$ cat src/rtl/logic_shift_unit_if.sv
// Handshake bus of the logic/shift unit: operand/op request side and
// registered result side, each with its own valid/ready pair.
interface logic_shift_unit_if #(
    parameter int N  = 32,
    parameter int SW = $clog2(N)
);
    logic          in_valid;
    logic          in_ready;
    logic [N-1:0]  A;
    logic [N-1:0]  B;
    logic [2:0]    op;
    logic [SW-1:0] shamt;
    logic          out_valid;
    logic          out_ready;
    logic [N-1:0]  R;
    logic          zero;
    logic          busy;

    // Producer/consumer side (drives operands, accepts results)
    modport master (
        output in_valid, A, B, op, shamt, out_ready,
        input  in_ready, out_valid, R, zero, busy
    );

    // Execution unit side
    modport slave (
        input  in_valid, A, B, op, shamt, out_ready,
        output in_ready, out_valid, R, zero, busy
    );
endinterface

$ cat src/rtl/logic_shift_unit.sv
// Logical unit of the ALU cluster: AND/OR/XOR/NOR/LUI in one cycle,
// SLL/SRL/SRA iteratively at one bit per cycle. Result R and zero flag
// are registered and held until the consumer takes them.
module logic_shift_unit #(
    parameter int N  = 32,
    parameter int SW = $clog2(N)
) (
    input  logic              clk,
    input  logic              reset_n,
    logic_shift_unit_if.slave bus
);
    typedef enum logic [1:0] {
        IDLE  = 2'd0,
        SHIFT = 2'd1,
        DONE  = 2'd2
    } state_t;

    localparam logic [2:0] OP_AND = 3'b000;
    localparam logic [2:0] OP_OR  = 3'b001;
    localparam logic [2:0] OP_XOR = 3'b010;
    localparam logic [2:0] OP_NOR = 3'b011;
    localparam logic [2:0] OP_SLL = 3'b100;
    localparam logic [2:0] OP_SRL = 3'b101;
    localparam logic [2:0] OP_SRA = 3'b110;
    localparam logic [2:0] OP_LUI = 3'b111;

    state_t        state;
    state_t        state_nxt;
    logic          started;
    logic [N-1:0]  work;
    logic [SW-1:0] cnt;
    logic [2:0]    shop;
    logic          accept;
    logic          retire;
    logic          needs_shift;
    logic [N-1:0]  lres;
    logic [N-1:0]  shifted;

    // Single-cycle result; shift encodings land here only when shamt is 0
    function automatic logic [N-1:0] logic_result(input logic [N-1:0] a,
                                                  input logic [N-1:0] b,
                                                  input logic [2:0]   f);
        case (f)
            OP_AND:  return a & b;
            OP_OR:   return a | b;
            OP_XOR:  return a ^ b;
            OP_NOR:  return ~(a | b);
            OP_LUI:  return {b[N/2-1:0], {(N/2){1'b0}}};
            default: return a;
        endcase
    endfunction

    // One-bit step of the iterative shifter; SRA keeps the sign bit
    function automatic logic [N-1:0] shift_step(input logic [N-1:0] w,
                                                input logic [2:0]   f);
        logic signed [N-1:0] sw;
        sw = w;
        case (f)
            OP_SLL:  return {w[N-2:0], 1'b0};
            OP_SRL:  return {1'b0, w[N-1:1]};
            default: return $unsigned(sw >>> 1);
        endcase
    endfunction

    // Handshake decode and combinational result candidates
    always_comb begin
        accept      = bus.in_valid & bus.in_ready;
        retire      = bus.out_valid & bus.out_ready;
        needs_shift = (bus.op inside {OP_SLL, OP_SRL, OP_SRA}) && (bus.shamt != '0);
        lres        = logic_result(bus.A, bus.B, bus.op);
        shifted     = shift_step(work, shop);
    end

    // State register; started keeps in_ready low until the first edge out of reset
    always_ff @(posedge clk or negedge reset_n) begin
        if (!reset_n) begin
            state   <= IDLE;
            started <= 1'b0;
        end else begin
            state   <= state_nxt;
            started <= 1'b1;
        end
    end

    // Next-state logic
    always_comb begin
        state_nxt = state;
        case (state)
            IDLE:    if (accept) state_nxt = needs_shift ? SHIFT : DONE;
            SHIFT:   if (cnt == SW'(1)) state_nxt = DONE;
            DONE:    if (retire) state_nxt = IDLE;
            default: state_nxt = IDLE;
        endcase
    end

    // Moore outputs
    always_comb begin
        bus.in_ready  = started && (state == IDLE);
        bus.busy      = (state == SHIFT);
        bus.out_valid = (state == DONE);
    end

    // Operand capture, iterative shift and result/zero registers
    always_ff @(posedge clk or negedge reset_n) begin
        if (!reset_n) begin
            bus.R    <= '0;
            bus.zero <= 1'b0;
            work     <= '0;
            cnt      <= '0;
            shop     <= '0;
        end else if (accept) begin
            shop <= bus.op;
            if (needs_shift) begin
                work <= bus.A;
                cnt  <= bus.shamt;
            end else begin
                bus.R    <= lres;
                bus.zero <= (lres == '0);
            end
        end else if (state == SHIFT) begin
            work <= shifted;
            cnt  <= cnt - SW'(1);
            if (cnt == SW'(1)) begin
                bus.R    <= shifted;
                bus.zero <= (shifted == '0);
            end
        end
    end
endmodule

$ cat src/flat_wrapper.sv
// flat-port wrapper written by rule: the top's interface ports become plain ports
module logic_shift_unit_flat 
#(
    parameter int N  = 32,
    parameter int SW = $clog2(N)
)
  (clk, reset_n, bus_in_valid, bus_A, bus_B, bus_op, bus_shamt, bus_out_ready, bus_in_ready, bus_out_valid, bus_R, bus_zero, bus_busy);
  logic_shift_unit_if #(.N(N), .SW(SW)) bus_i ();
  input  logic clk;
  input  logic reset_n;
  input wire logic [$bits(bus_i.in_valid)-1:0] bus_in_valid;
  input wire logic [$bits(bus_i.A)-1:0] bus_A;
  input wire logic [$bits(bus_i.B)-1:0] bus_B;
  input wire logic [$bits(bus_i.op)-1:0] bus_op;
  input wire logic [$bits(bus_i.shamt)-1:0] bus_shamt;
  input wire logic [$bits(bus_i.out_ready)-1:0] bus_out_ready;
  output wire logic [$bits(bus_i.in_ready)-1:0] bus_in_ready;
  output wire logic [$bits(bus_i.out_valid)-1:0] bus_out_valid;
  output wire logic [$bits(bus_i.R)-1:0] bus_R;
  output wire logic [$bits(bus_i.zero)-1:0] bus_zero;
  output wire logic [$bits(bus_i.busy)-1:0] bus_busy;
  assign bus_i.in_valid = bus_in_valid;
  assign bus_i.A = bus_A;
  assign bus_i.B = bus_B;
  assign bus_i.op = bus_op;
  assign bus_i.shamt = bus_shamt;
  assign bus_i.out_ready = bus_out_ready;
  assign bus_in_ready = bus_i.in_ready;
  assign bus_out_valid = bus_i.out_valid;
  assign bus_R = bus_i.R;
  assign bus_zero = bus_i.zero;
  assign bus_busy = bus_i.busy;
  logic_shift_unit #(.N(N), .SW(SW)) u_core (.clk(clk), .reset_n(reset_n), .bus(bus_i));
endmodule
$ cat config.mk
export PLATFORM = ihp-sg13g2
export DESIGN_NAME = logic_shift_unit_flat
export DESIGN_NICKNAME = d
export VERILOG_FILES = /design/src/rtl/logic_shift_unit_if.sv /design/src/rtl/logic_shift_unit.sv /design/src/flat_wrapper.sv
export SDC_FILE = /design/constraint.sdc
export NUM_CORES = 1
export LEC_CHECK = 0
export BUFFER_PORTS_ARGS = -buffer_cell sg13g2_buf_2
export CORE_AREA = 20 20 196 129
export DETAILED_ROUTE_END_ITERATION = 12
export DIE_AREA = 0 0 216 149
export HOLD_SLACK_MARGIN = 0.06
export PLACE_DENSITY = 0.88
export SYNTH_ARGS = -nofsm -noshare
export SYNTH_HDL_FRONTEND = slang
export SYNTH_SLANG_ARGS = --single-unit
$ cat constraint.sdc
create_clock -name clk -period 3.5 [get_ports clk]
set_clock_uncertainty 0.1 [all_clocks]
set_input_delay 0.7 -clock clk [delete_from_list [all_inputs] [get_ports clk]]
set_output_delay 0.7 -clock clk [all_outputs]
set_load 0.01 [all_outputs]
Word level (Yosys, flattened, before mapping)
Index checks and enable logic that the tools add are counted.
- latch bits: 0
- bits in read-only memories: 0
- bits in writable memories: 0
- output and inout bits: 36
- memories kept: 0
- register bits: 76
- input bits: 76
- $add $sub $neg: 1
- bitwise operators: 6
- divide/modulo/power cells: 0
- mux-type cells: 21
- order comparisons: 0
- multiply operators: 0
- equal/unequal tests: 17
- shift operators: 0
- reductions and logical operators: 13
- operators with widths (operator ; count):
    $mux W32 ; 7
    $pmux W32 S5 ; 1
    $logic_not A32 Y1 ; 2
    $pmux W32 S2 ; 1
    $and A32 B32 Y32 ; 1
    $not A32 Y32 ; 1
    $or A32 B32 Y32 ; 1
    $xor A32 B32 Y32 ; 1
    $eq A3 B3 Y1 const B ; 6
    $mux W5 ; 3
    $mux W2 ; 4
    $eq A3 B2 Y1 const B ; 2
    $ne A2 B2 Y1 const B ; 3
    $pmux W2 S3 ; 1
    $reduce_and A3 Y1 ; 2
    $eq A5 B1 Y1 const B ; 1
    $reduce_bool A5 Y1 ; 1
    $sub A5 B1 Y5 const B ; 1
    $mux W1 ; 4
    $ne A2 B1 Y1 const B ; 2
    $reduce_bool A2 Y1 ; 2
    $eq A3 B1 Y1 const B ; 1
    $logic_not A3 Y1 ; 1
    $reduce_bool A3 Y1 ; 1
    other kinds (6) ; 8

Logic depth before layout (Yosys ltp)
Gate-level depths: netlist of run 1.
- depth after elaboration: 6
- depth in mapped cells: 10
- mapped depth without buffers: 7

Least setup slack after synthesis of run 1
Ideal clock, no wire load.
- path kind: input port to flip-flop
- start: in bus_op[0]
- end: reg u_core.bus.zero (netlist name)
- stages: 10
- data arrival time: 1.766 ns
- slack: 1.517 ns
- buffers on the path: 3
- cells stage by stage: buf_16 nor2b_2 buf_8 buf_16 a22oi_1 nand4_1 nor4_2 nand4_1 nor4_2 a21o_1
- cells in the longest elaborated chain, start to end: 5
- elaborated cells on any way between the ends: 16
- those cells by class: eq/ne: 8; mux: 3; reduce/logical: 5
- RTL lines (element ; line ; RTL):
    start: declaration ; flat_wrapper.sv:14 ; input wire logic [$bits(bus_i.op)-1:0] bus_op;
    $eq A3 B3 Y1 (tied with other cells) ; logic_shift_unit.sv:43 ; case (f)
    $pmux W32 S5 or $reduce_bool A3 Y1 (tied branches) ; logic_shift_unit.sv:43, logic_shift_unit.sv:69 ;
    $logic_not A32 Y1 or $logic_and A1 B1 Y1 (tied branches) ; logic_shift_unit.sv:118, logic_shift_unit.sv:69 ;
    $mux W1 or $ne A2 B2 Y1 (tied branches) ; - ;
    $mux W1 or $reduce_and A3 Y1 (tied branches) ; - ;
Several ways; a longest one is shown, not always the timed one. The select of a mux whose other input is x is not followed.
A chain may end at the register's enable or synchronous reset.

Final worst setup path of run 1
- start: in bus_shamt[1]
- end: reg u_core.bus.R[4] (netlist name)
- cells in the longest elaborated chain, start to end: 4
- RTL lines (element ; line ; RTL):
    start: declaration ; flat_wrapper.sv:15 ; input wire logic [$bits(bus_i.shamt)-1:0] bus_shamt;
    $reduce_bool A5 Y1 ; logic_shift_unit.sv:69 ; needs_shift = (bus.op inside {OP_SLL, OP_SRL, OP_SRA}) && (bus.shamt != '0);
    $logic_and A1 B1 Y1 ; logic_shift_unit.sv:69 ;
    $ne A2 B2 Y1 (no source line) ; - ;
    $reduce_and A3 Y1 (no source line) ; - ;
No other way between the ends.

==> results of run 1 <==
## layer usage
layer   routed length [µm]  global-route usage  vias up
Metal1                   -                   -     3553
Metal2               14000               0.295     3287
Metal4                1700             0.00256       22
Metal5                 144                   0        -
Metal3               13200               0.191      325
## flip-flops by register name, summed over array words and instances, names as in the netlist
signal and count:
u_core.bus.zero 1, u_core.shop 3, u_core.started 1, u_core.work 32
u_core.bus.R 32, u_core.state 2, u_core.cnt 5
## layout make-up
class	count	area (µm²)
clock buffer	17	749
clock inverter	4	21.8
fill	954	5440
inverter	52	283
multi-input combinational	712	6660
sequential	76	3720
tie	1	7.26
timing repair buffer	208	1710
## power breakdown
part           total [W]  internal [W]  switching, W
sequential       0.00192       0.00171      0.000214
combinational    0.00139      0.000544      0.000848
clock           0.000985      0.000686      0.000299
## worst max-delay path: stages
cell and delay, ps:
buf_2 60, nor4_1 270, a221oi_1 280, o21ai_1 140, buf_1 270, buf_1 210
buf_1 160, buf_1 170, nor2_1 60, a21oi_1 70
## cell families after synthesis
group,Yosys count
DFF,76
AOI/OAI and AO/OA,283
muxes,15
buffers and inverters,152
and+or+nand+nor,414
other,1
## metrics by stage
step	std cells	worst slack [ps]	cell area (µm²)	util	hold slack, ps
5_1_grt	1070	998	13200	0.707	195
4_1_cts	1070	1190	13200	0.707	182
3_3_place_gp	1049	959	12400	0.666	172
3_5_place_dp	1049	892	12400	0.666	174
2_1_floorplan	941	1520	11600	-	160
6_report	1070	1160	13200	0.707	180
## synth_stat cells (19+ instances only)
master    count  share of area
a21oi_1      95          0.074
a221oi_1     24          0.030
a22oi_1      34          0.032
buf_1        67          0.042
buf_2        19          0.015
dfrbpq_1     76           0.32
inv_1        52          0.024
nand2_1     154          0.096
nand3_1      34          0.027
nor2_1       54          0.034
nor2b_1      68          0.053
o21ai_1     124          0.097
or3_1        21          0.023
## how the worst max path moves through the flow
stage	from	to	slack (ps)	depth (start not counted)
after global routing	bus_shamt[2]	u_core.bus.R[5]	1000	10
after global placement	bus_op[0]	u_core.bus.zero	960	12
after detailed placement	bus_shamt[1]	u_core.bus.R[11]	890	10
final	bus_shamt[1]	u_core.bus.R[4]	1160	10
after CTS	bus_shamt[1]	u_core.bus.R[4]	1190	10
after floorplan	bus_op[0]	u_core.bus.zero	1520	10
==> results by group, run 1 <==
Run status
  • Status: finished with violations
  • Failing checks: fanout limit

Critical path
  • Worst reg2reg path endpoint: u_core.bus.R[4]
  • Crit. End Element: register
  • Worst reg-to-reg setup slack: about 1500 ps
  • Crit path kind: primary input to register
  • Critical Path RT: 3560 ps
  • CP startpoint kind: primary input
  • Reg2reg start: u_core.state[0]
  • R2R cell count: 9
  • Crit path DAT: 2400 ps
  • Crit Path Max Fanout: 8

STA
  • Period utilization: 0.670
  • RSZ-0062 raised after global routing: false
  • Achievable frequency: around 430 MHz
  • Max-fanout violation count: 1
  • Final Hold Fails: 0
  • TNS Setup: 0 ps
  • Slew HR: 0.768
  • Final setup viols: 0
  • Crit path time final: between 2000 and 2500 ps
  • Worst-Margin Slew: approximately 580 ps
  • Final max-slew violation count: 0

Global route
  • Initial antenna violation count: 0
  • Global-route wire length before repair: ~45,000 µm
  • GRT Total Usage: 0.119
  • Vias in the first global route: between 6,000 and 7,000
  • GRT Residual Overflow: 0
  • Largest net degree at the start of global routing: 17

Final layout
  • Layout Nets: roughly 1,100
  • Most frequent cells in the layout: 154 x nand2_1, 124 x o21ai_1, 111 x buf_2
  • Share of post-route cells with drive strength above 1: 0.125
  • Area delta synth->final: 13.1%
  • Most common cell after layout, fill and taps aside: nand2_1
  • Ant diodes: 0

Logic synthesis
  • Largest family of logic cells by synthesized area: simple AND/OR/NAND/NOR gates
  • Synthesized flop and latch total: 76
  • Post-synthesis compound-gate area fraction: 0.239
  • Yosys Warn Count: 1
  • Top FF cell, synth: dfrbpq_1
  • Mux share of post-synthesis cell area: 0.0234
  • Gate Count Post-Synth: ~940
  • Synthesized Nets: 1,017
  • Mapped Avg Cell Area: approximately 12 µm²
  • Share of the yosys chip area belonging to registers: 0.320
  • Post-synthesis simple-gate area fraction: 0.310
  • Xor-xnor portion of the synthesized cell area: 0
  • Mapped Area: roughly 12,000 µm²
  • Synth cell types: 32

Floorplan
  • Tap cell instance count: 0
  • Die footprint: ~32,000 µm²
  • Die Ht: about 150 µm
  • Initial Util: 0.625
  • # rows: 28
  • Placeable Area: around 19,000 µm²
  • Chip width: between 200 and 250 µm
  • IO Count: roughly 110

Place
  • Estimated wirelength of the detail-placed design: about 23,000 µm
  • Routability cong.: about 0.54
  • Count of input and output buffers: about 110

Clock tree
  • Htree depth: 4
  • Cts repair resizes: 0
  • Post-CTS setup buffer count: 0
  • Worst-Skew Late Latency: just under 300 ps
  • Worst-path clk slew: 30 ps
  • CTS Buf Count: 17
  • Hold_buf cts: 0
  • # clock sinks: 76
  • CTS tree: built
  • Root buffer cell: buf_8
  • Max clock buf depth: 2

Power and ir drop
  • Worst VDD drop: a little under 9000 µV
  • Total power draw: 0.00430 W
  • Lkg Pwr: between 400 and 500 nW
  • Pwr dens: ~330 nW/µm²

Drt
  • Vias: ~7,000
  • DRT Pass-1 Iters: 5
  • DR vias/cell: 6.72
  • DRC errors left: 0
  • DRT iter0 DRCs: approximately 520
  • Drt wl/cell: around 27 µm
  • ANT nets after route: 0
  • Post-Route WL: roughly 29,000 µm

Min path
  • Worst hold path type: register to register
  • Hold depth: 2
  • Min-Delay Startpoint: u_core.shop[1]
  • Hold Crit Endpoint: u_core.shop[1]

Job
  • MaxCap Viol Count: 0
Note: power is estimated with default switching activity, not from simulation.
==> run 2, diff against run 1 <==
Settings changed: CORE_AREA 20 20 196 129 to 20 20 213 139, DIE_AREA 0 0 216 149 to 0 0 233 159, PLACE_DENSITY 0.88 to 0.78.
Clock period 3.5 ns to 1.98 ns, I/O delays scaled along.
==> results by group, run 2 (same netlist as run 1, synthesis figures left out) <==
Place
  • Routability cong.: 0.507 (-6.8%)
  • Count of input and output buffers: 111 (unchanged)
  • Placed insts: 1,101 (+5.0%)
  • Pre-CTS WS: -164 ps (-1060 ps)
  • Estimated wirelength of the detail-placed design: 24,300 µm (+4.2%)

Floorplan
  • # rows: 30 (+7.1%)
  • IO Count: 112 (unchanged)
  • Die footprint: 37,000 µm² (+15%)
  • Initial Util: 0.533 (-0.0927)
  • Chip width: 233 µm (+7.9%)
  • Die Ht: 159 µm (+6.7%)
  • Tap cell instance count: 0 (unchanged)
  • Placeable Area: 21,800 µm² (+17%)

Power and ir drop
  • Switch share: 0.310 (-0.00658)
  • Clock share of power: 0.222 (-0.007)
  • Psw: 0.00240 W (+76%)
  • Int Pwr: 0.00534 W (+82%)
  • Pwr dens: 563 nW/µm² (+72%)
  • Logic pwr share: 0.341 (+0.017)
  • Worst VDD drop: 20,000 µV (+130%)
  • Sequential Power Share: 0.437 (-0.010)
  • Lkg Pwr: 583 nW (+41%)

Clock tree
  • Worst-Skew Late Latency: 290 ps (about the same)
  • Worst-path clk slew: 30 ps (about the same)
  • CTS Buf Count: 17 (unchanged)
  • Htree depth: 4 (unchanged)
  • # clock sinks: 76 (unchanged)
  • Max clock buf depth: 2 (unchanged)
  • Root buffer cell: buf_8
  • CTS tree: built
  • Hold_buf cts: 0 (unchanged)

Drt
  • DRC errors left: 0 (unchanged)
  • Post-Route WL: 29,500 µm (+1.8%)
  • DRT Pass-1 Iters: 5 (unchanged)
  • ANT nets after route: 0 (unchanged)
  • Vias: 7,200 (+0.18%)
  • DRT iter0 DRCs: 686 (+32%)
  • Drt wl/cell: 26.3 µm (-3.0%)
  • DR vias/cell: 6.41 (-4.5%)

STA
  • Period utilization: 0.937
  • Achievable frequency: 539 MHz
  • Slew HR: 0.827 (+0.0587)
  • Crit path time final: about 1900 ps
  • Final max-slew violation count: 0 (unchanged)
  • RSZ-0062 raised after global routing: false
  • Fin worst setup slack: 124 ps (-1030 ps)
  • Max-fanout violation count: 1 (unchanged)
  • Final Hold Fails: 0 (unchanged)
  • Worst-Margin Slew: 433 ps (-147 ps)
  • Final setup viols: 0 (unchanged)

Run status
  • Status: finished with violations
  • Failing checks: fanout limit

Global route
  • GRT Total Usage: 0.105 (-0.0139)
  • GRT Residual Overflow: 0 (unchanged)
  • Largest net degree at the start of global routing: 17 (unchanged)
  • Vias in the first global route: 7,055 (+2.7%)
  • Global-route wire length before repair: 45,900 µm (+2.3%)
  • Initial antenna violation count: 0 (unchanged)

Critical path
  • Worst reg2reg path endpoint: u_core.bus.R[24]
  • Critical Path RT: 2040 ps (-1520 ps)
  • Crit path DAT: 1920 ps (-480 ps)
  • Crit Path Max Fanout: 8 (unchanged)
  • Crit. End Element: register
  • Slowest stage delay, CP: 190 ps (-90 ps)
  • R2R cell count: 9 (unchanged)
  • Crit path kind: primary input to register
  • Bufs and invs on worst path: 10 (+5)
  • CP startpoint kind: primary input
  • Crit-path leading delay family: buffers and inverters
  • Worst-path cell chain: buf_2 -> buf_8 -> buf_1 -> inv_1 -> a221oi_1 -> buf_2 -> o21ai_1 -> buf_2 -> buf_8 -> buf_8 -> buf_1 -> buf_1 -> a21oi_1
  • Worst reg-to-reg setup slack: 280 ps (-1200 ps)
  • Reg2reg start: u_core.state[0]
  • CP max stage cell: inv_1

Final layout
  • Ant diodes: 0 (unchanged)
  • Layout Nets: 1,197 (+4.6%)
  • Fin util: 0.630 (-0.0769)
  • Area delta synth->final: 18.3%
  • Share of post-route cells with drive strength above 1: 0.144 (+0.0190)
  • Non-Filler Instances: 1,123 (+5.0%)
  • Most frequent cells in the layout: 154 x nand2_1, 124 x o21ai_1, 123 x buf_1, 123 x buf_2, 95 x a21oi_1
  • Number of fill cells: 1,200 (+26%)
  • Top Registers: u_core.bus.R (32), u_core.work (32), u_core.cnt (5)
  • Most common cell after layout, fill and taps aside: nand2_1

Min path
  • Hold Crit Endpoint: u_core.shop[2]
  • Worst hold path type: register to register
  • Hold depth: 2 (unchanged)
  • Min-Delay Startpoint: u_core.shop[2]

Job
  • MaxCap Viol Count: 0 (unchanged)
==> run 2: cell types whose count changed in the layout (fill, tap and decap cells not counted) <==
cell and delta:
buf_1 +26, buf_2 +12, buf_4 +6, buf_8 +9
nor4_1 -1, nor4_2 +1
==> run 2: how the worst max path moves through the flow <==
stage / start / endpoint / cells past startpoint
floorplan: bus_op[0] / u_core.bus.zero / 10
global placement: bus_op[0] / u_core.bus.zero / 11
finish: bus_op[2] / u_core.bus.R[24] / 13
global route: bus_op[2] / u_core.work[0] / 13
CTS: bus_op[2] / u_core.bus.zero / 11
detailed placement: bus_op[2] / u_core.bus.zero / 11
==> run 2: routing by layer <==
metal | vias up | wire length, µm | global-route usage
Metal1 | 3660 | - | -
Metal3 | 293 | 13500 | 0.173
Metal5 | - | 83 | 0.000556
Metal2 | 3237 | 14600 | 0.252
Metal4 | 10 | 1340 | 0.00140
==> run 2: stage by stage <==
| step | power, W | cell area, µm² | hold slack (ps) | setup TNS, ps |
|---|---|---|---|---|
| final | 0.00774 | 13800 | 190 | 0 |
| after global routing | 0.00815 | 13800 | 205 | 0 |
| after CTS | 0.00774 | 13700 | 188 | 0 |
| after detailed placement | 0.00598 | 13000 | 179 | -2020 |
| after global placement | 0.00591 | 12900 | 172 | 0 |
| after floorplan | 0.00491 | 11600 | 160 | 0 |
==> run 2: area by class of cell <==
type                    instances  area [µm²]  share of cell area
clock buffers                  17         749              0.0545
clock inverters                 4        21.8             0.00158
inverters                      52         283              0.0206
multi-input cells             712        6670               0.485
flip-flops and latches         76        3720               0.271
tie cells                       1        7.26            0.000527
repair buffers                261        2310               0.168
==> run 2: worst min-delay path, delay by kind of cell, from the launching register on <==
family	cells	cell delay (ps)
DFF	1	180
and+or+nand+nor	1	40
AOI/OAI and AO/OA	1	40
==> run 2: what timing repair did <==
| item | CTS | global route |
|---|---|---|
| setup endpoints to repair | 0 | 1 |
| setup buffers | 0 | 1 |
| gates resized for setup | 0 | 2 |
==> run 2: power groups by stage <==
stage,combinational [W],clock (W),sequential (W)
floorplan,0.00158,0,0.00333
global placement,0.00253,0,0.00339
detailed placement,0.00259,0,0.00339
CTS,0.00261,0.00174,0.00338
global route,0.00292,0.00180,0.00344
finish,0.00264,0.00172,0.00338
==> run 3, diff against run 2 <==
Settings changed: SETUP_SLACK_MARGIN set to 0.15.
==> results by group, run 3 (same netlist as run 1, synthesis figures left out) <==
Clock tree
  • CTS Buf Count: 17 (unchanged)
  • Root buffer cell: buf_8
  • Hold_buf cts: 0 (unchanged)
  • Worst-path clk slew: 30 ps (about the same)
  • # clock sinks: 76 (unchanged)
  • CTS tree: built
  • Htree depth: 4 (unchanged)
  • Worst-Skew Late Latency: 290 ps (about the same)
  • Max clock buf depth: 2 (unchanged)

Drt
  • Post-Route WL: 29,600 µm (+0.26%)
  • Drt wl/cell: 26.2 µm (about the same)
  • Vias: 7,187 (-0.18%)
  • DRT iter0 DRCs: 605 (-12%)
  • DRC errors left: 0 (unchanged)
  • ANT nets after route: 0 (unchanged)
  • DRT Pass-1 Iters: 5 (unchanged)
  • DR vias/cell: 6.38 (-0.53%)

Run status
  • Status: finished with violations
  • Failing checks: fanout limit

Final layout
  • Share of post-route cells with drive strength above 1: 0.149 (+0.00481)
  • Top Registers: u_core.bus.R (32), u_core.work (32), u_core.cnt (5)
  • Most common cell after layout, fill and taps aside: nand2_1
  • Layout Nets: 1,201 (+0.33%)
  • Non-Filler Instances: 1,127 (+0.36%)
  • Area delta synth->final: 18.9%
  • Ant diodes: 0 (unchanged)
  • Fin area: 13,800 µm² (+0.46%)
  • Most frequent cells in the layout: 154 x nand2_1, 125 x buf_2, 124 x o21ai_1, 124 x buf_1, 95 x a21oi_1

Global route
  • Initial antenna violation count: 0 (unchanged)
  • Global-route wire length before repair: 46,000 µm (about the same)
  • GRT Metal3 Usage: 0.173 (about the same)
  • GRT Total Usage: 0.105 (about the same)
  • Largest net degree at the start of global routing: 17 (unchanged)
  • GR Util Metal2: 0.252 (+0.000351)
  • Global route hottest layer: Metal2
  • Metal4 usage: 0.00140 (unchanged)
  • GRT Residual Overflow: 0 (unchanged)
  • Vias in the first global route: 7,053 (-0.028%)

Critical path
  • Worst-path cell chain: buf_2 -> buf_2 -> buf_1 -> nor2_1 -> a22oi_1 -> nand4_1 -> nor4_2 -> nand4_1 -> buf_1 -> nor4_2 -> a21o_1
  • Crit path kind: primary input to register
  • Reg2reg start: u_core.state[0]
  • CP startpoint kind: primary input
  • Crit-path leading delay family: simple AND/OR/NAND/NOR gates
  • CP max stage cell: nand4_1
  • Crit Path Max Fanout: 7 (-1)
  • Crit path from: bus_op[0]
  • Crit path DAT: 1810 ps (-110 ps)
  • Bufs and invs on worst path: 4 (-6)
  • Slowest stage delay, CP: 190 ps (about the same)
  • Crit. End Element: register
  • Critical Path RT: 2050 ps (about the same)

STA
  • Final setup viols: 0 (unchanged)
  • Fin worst setup slack: 247 ps (+123 ps)
  • Achievable frequency: 577 MHz (+7.1%)
  • Final Hold Fails: 0 (unchanged)
  • Period utilization: 0.875 (-0.0620)
  • Final max-slew violation count: 0 (unchanged)
  • Slew HR: 0.827 (about the same)
  • Crit path time final: 1730 ps (-123 ps)
  • Max-fanout violation count: 1 (unchanged)
  • TNS Setup: 0 ps (unchanged)
  • Worst-Margin Slew: 433 ps (-0.0496 ps)
  • RSZ-0062 raised after global routing: false

Floorplan
  • Chip width: 233 µm (unchanged)
  • Die Ht: 159 µm (unchanged)
  • Tap cell instance count: 0 (unchanged)
  • IO Count: 112 (unchanged)
  • # rows: 30 (unchanged)
  • Die footprint: 37,000 µm² (unchanged)
  • Placeable Area: 21,800 µm² (unchanged)
  • Initial Util: 0.533 (unchanged)

Place
  • Pre-CTS WS: -164 ps (unchanged)
  • Count of input and output buffers: 111 (unchanged)
  • Estimated wirelength of the detail-placed design: 24,300 µm (unchanged)
  • Cell Area, Placed: 13,000 µm² (unchanged)
  • Routability cong.: 0.507 (unchanged)
  • Placed insts: 1,101 (unchanged)

Power and ir drop
  • Total power draw: 0.00775 W (+0.10%)
  • Pwr dens: 561 nW/µm² (-0.36%)
  • Worst VDD drop: 20,100 µV (+0.20%)
  • Lkg Pwr: 579 nW (-0.56%)

Min path
  • Min-Delay Startpoint: u_core.shop[1]
  • Worst hold path type: register to register

Job
  • MaxCap Viol Count: 0 (unchanged)
[run 3: what timing repair did]
| item | CTS | global route |
|---|---|---|
| gates cloned | 0 | 0 |
| setup buffers | 0 | 5 |
| setup endpoints to repair | 1 | 28 |
| pin swaps | 1 | 6 |
| resized for setup | 2 | 7 |
[run 3: tightest hold or removal path, delay by kind of cell, from the launching register on]
kind / cells / cell delay [ps]
flip-flops: 1 / 180
AND/OR/NAND/NOR: 1 / 40
AO/OA/AOI/OAI: 1 / 40
[run 3: routing by layer]
| layer | share of wire | wire length [µm] |
|---|---|---|
| Metal2 | 0.49 | 14600 |
| Metal4 | 0.045 | 1340 |
| Metal5 | 0.0065 | 191 |
| Metal3 | 0.45 | 13400 |
[run 3: cell type report]
type	instances	area [µm²]
Clock buffer	17	749
Clock inverter	4	21.8
Fill cell	1196	8000
Inverter	52	285
Multi-Input combinational cell	712	6690
Sequential cell	76	3720
Tie cell	1	7.26
Timing Repair Buffer	265	2350
[run 3: final timing paths]
kind	endpoint	slack, ps	cells past startpoint
min in group asynchronous	u_core.bus.R[10]	380	2
min reg2reg	u_core.shop[1]	190	2
min	u_core.shop[1]	190	2
max	u_core.bus.zero	250	11
max in group asynchronous	u_core.bus.R[20]	1030	3
max reg2reg	u_core.bus.R[27]	340	6
[run 3: report_power, final]
part           switching (W)  internal [W]
logic                0.00153       0.00111
clock network       0.000509       0.00121
registers           0.000359       0.00302
total                0.00240       0.00535
[run 3: per-stage QoR]
step | hold WS, ps | util
floorplan | 160 | -
global placement | 172 | 0.593
detailed placement | 179 | 0.594
CTS | 188 | 0.630
global route | 205 | 0.633
finish | 189 | 0.633
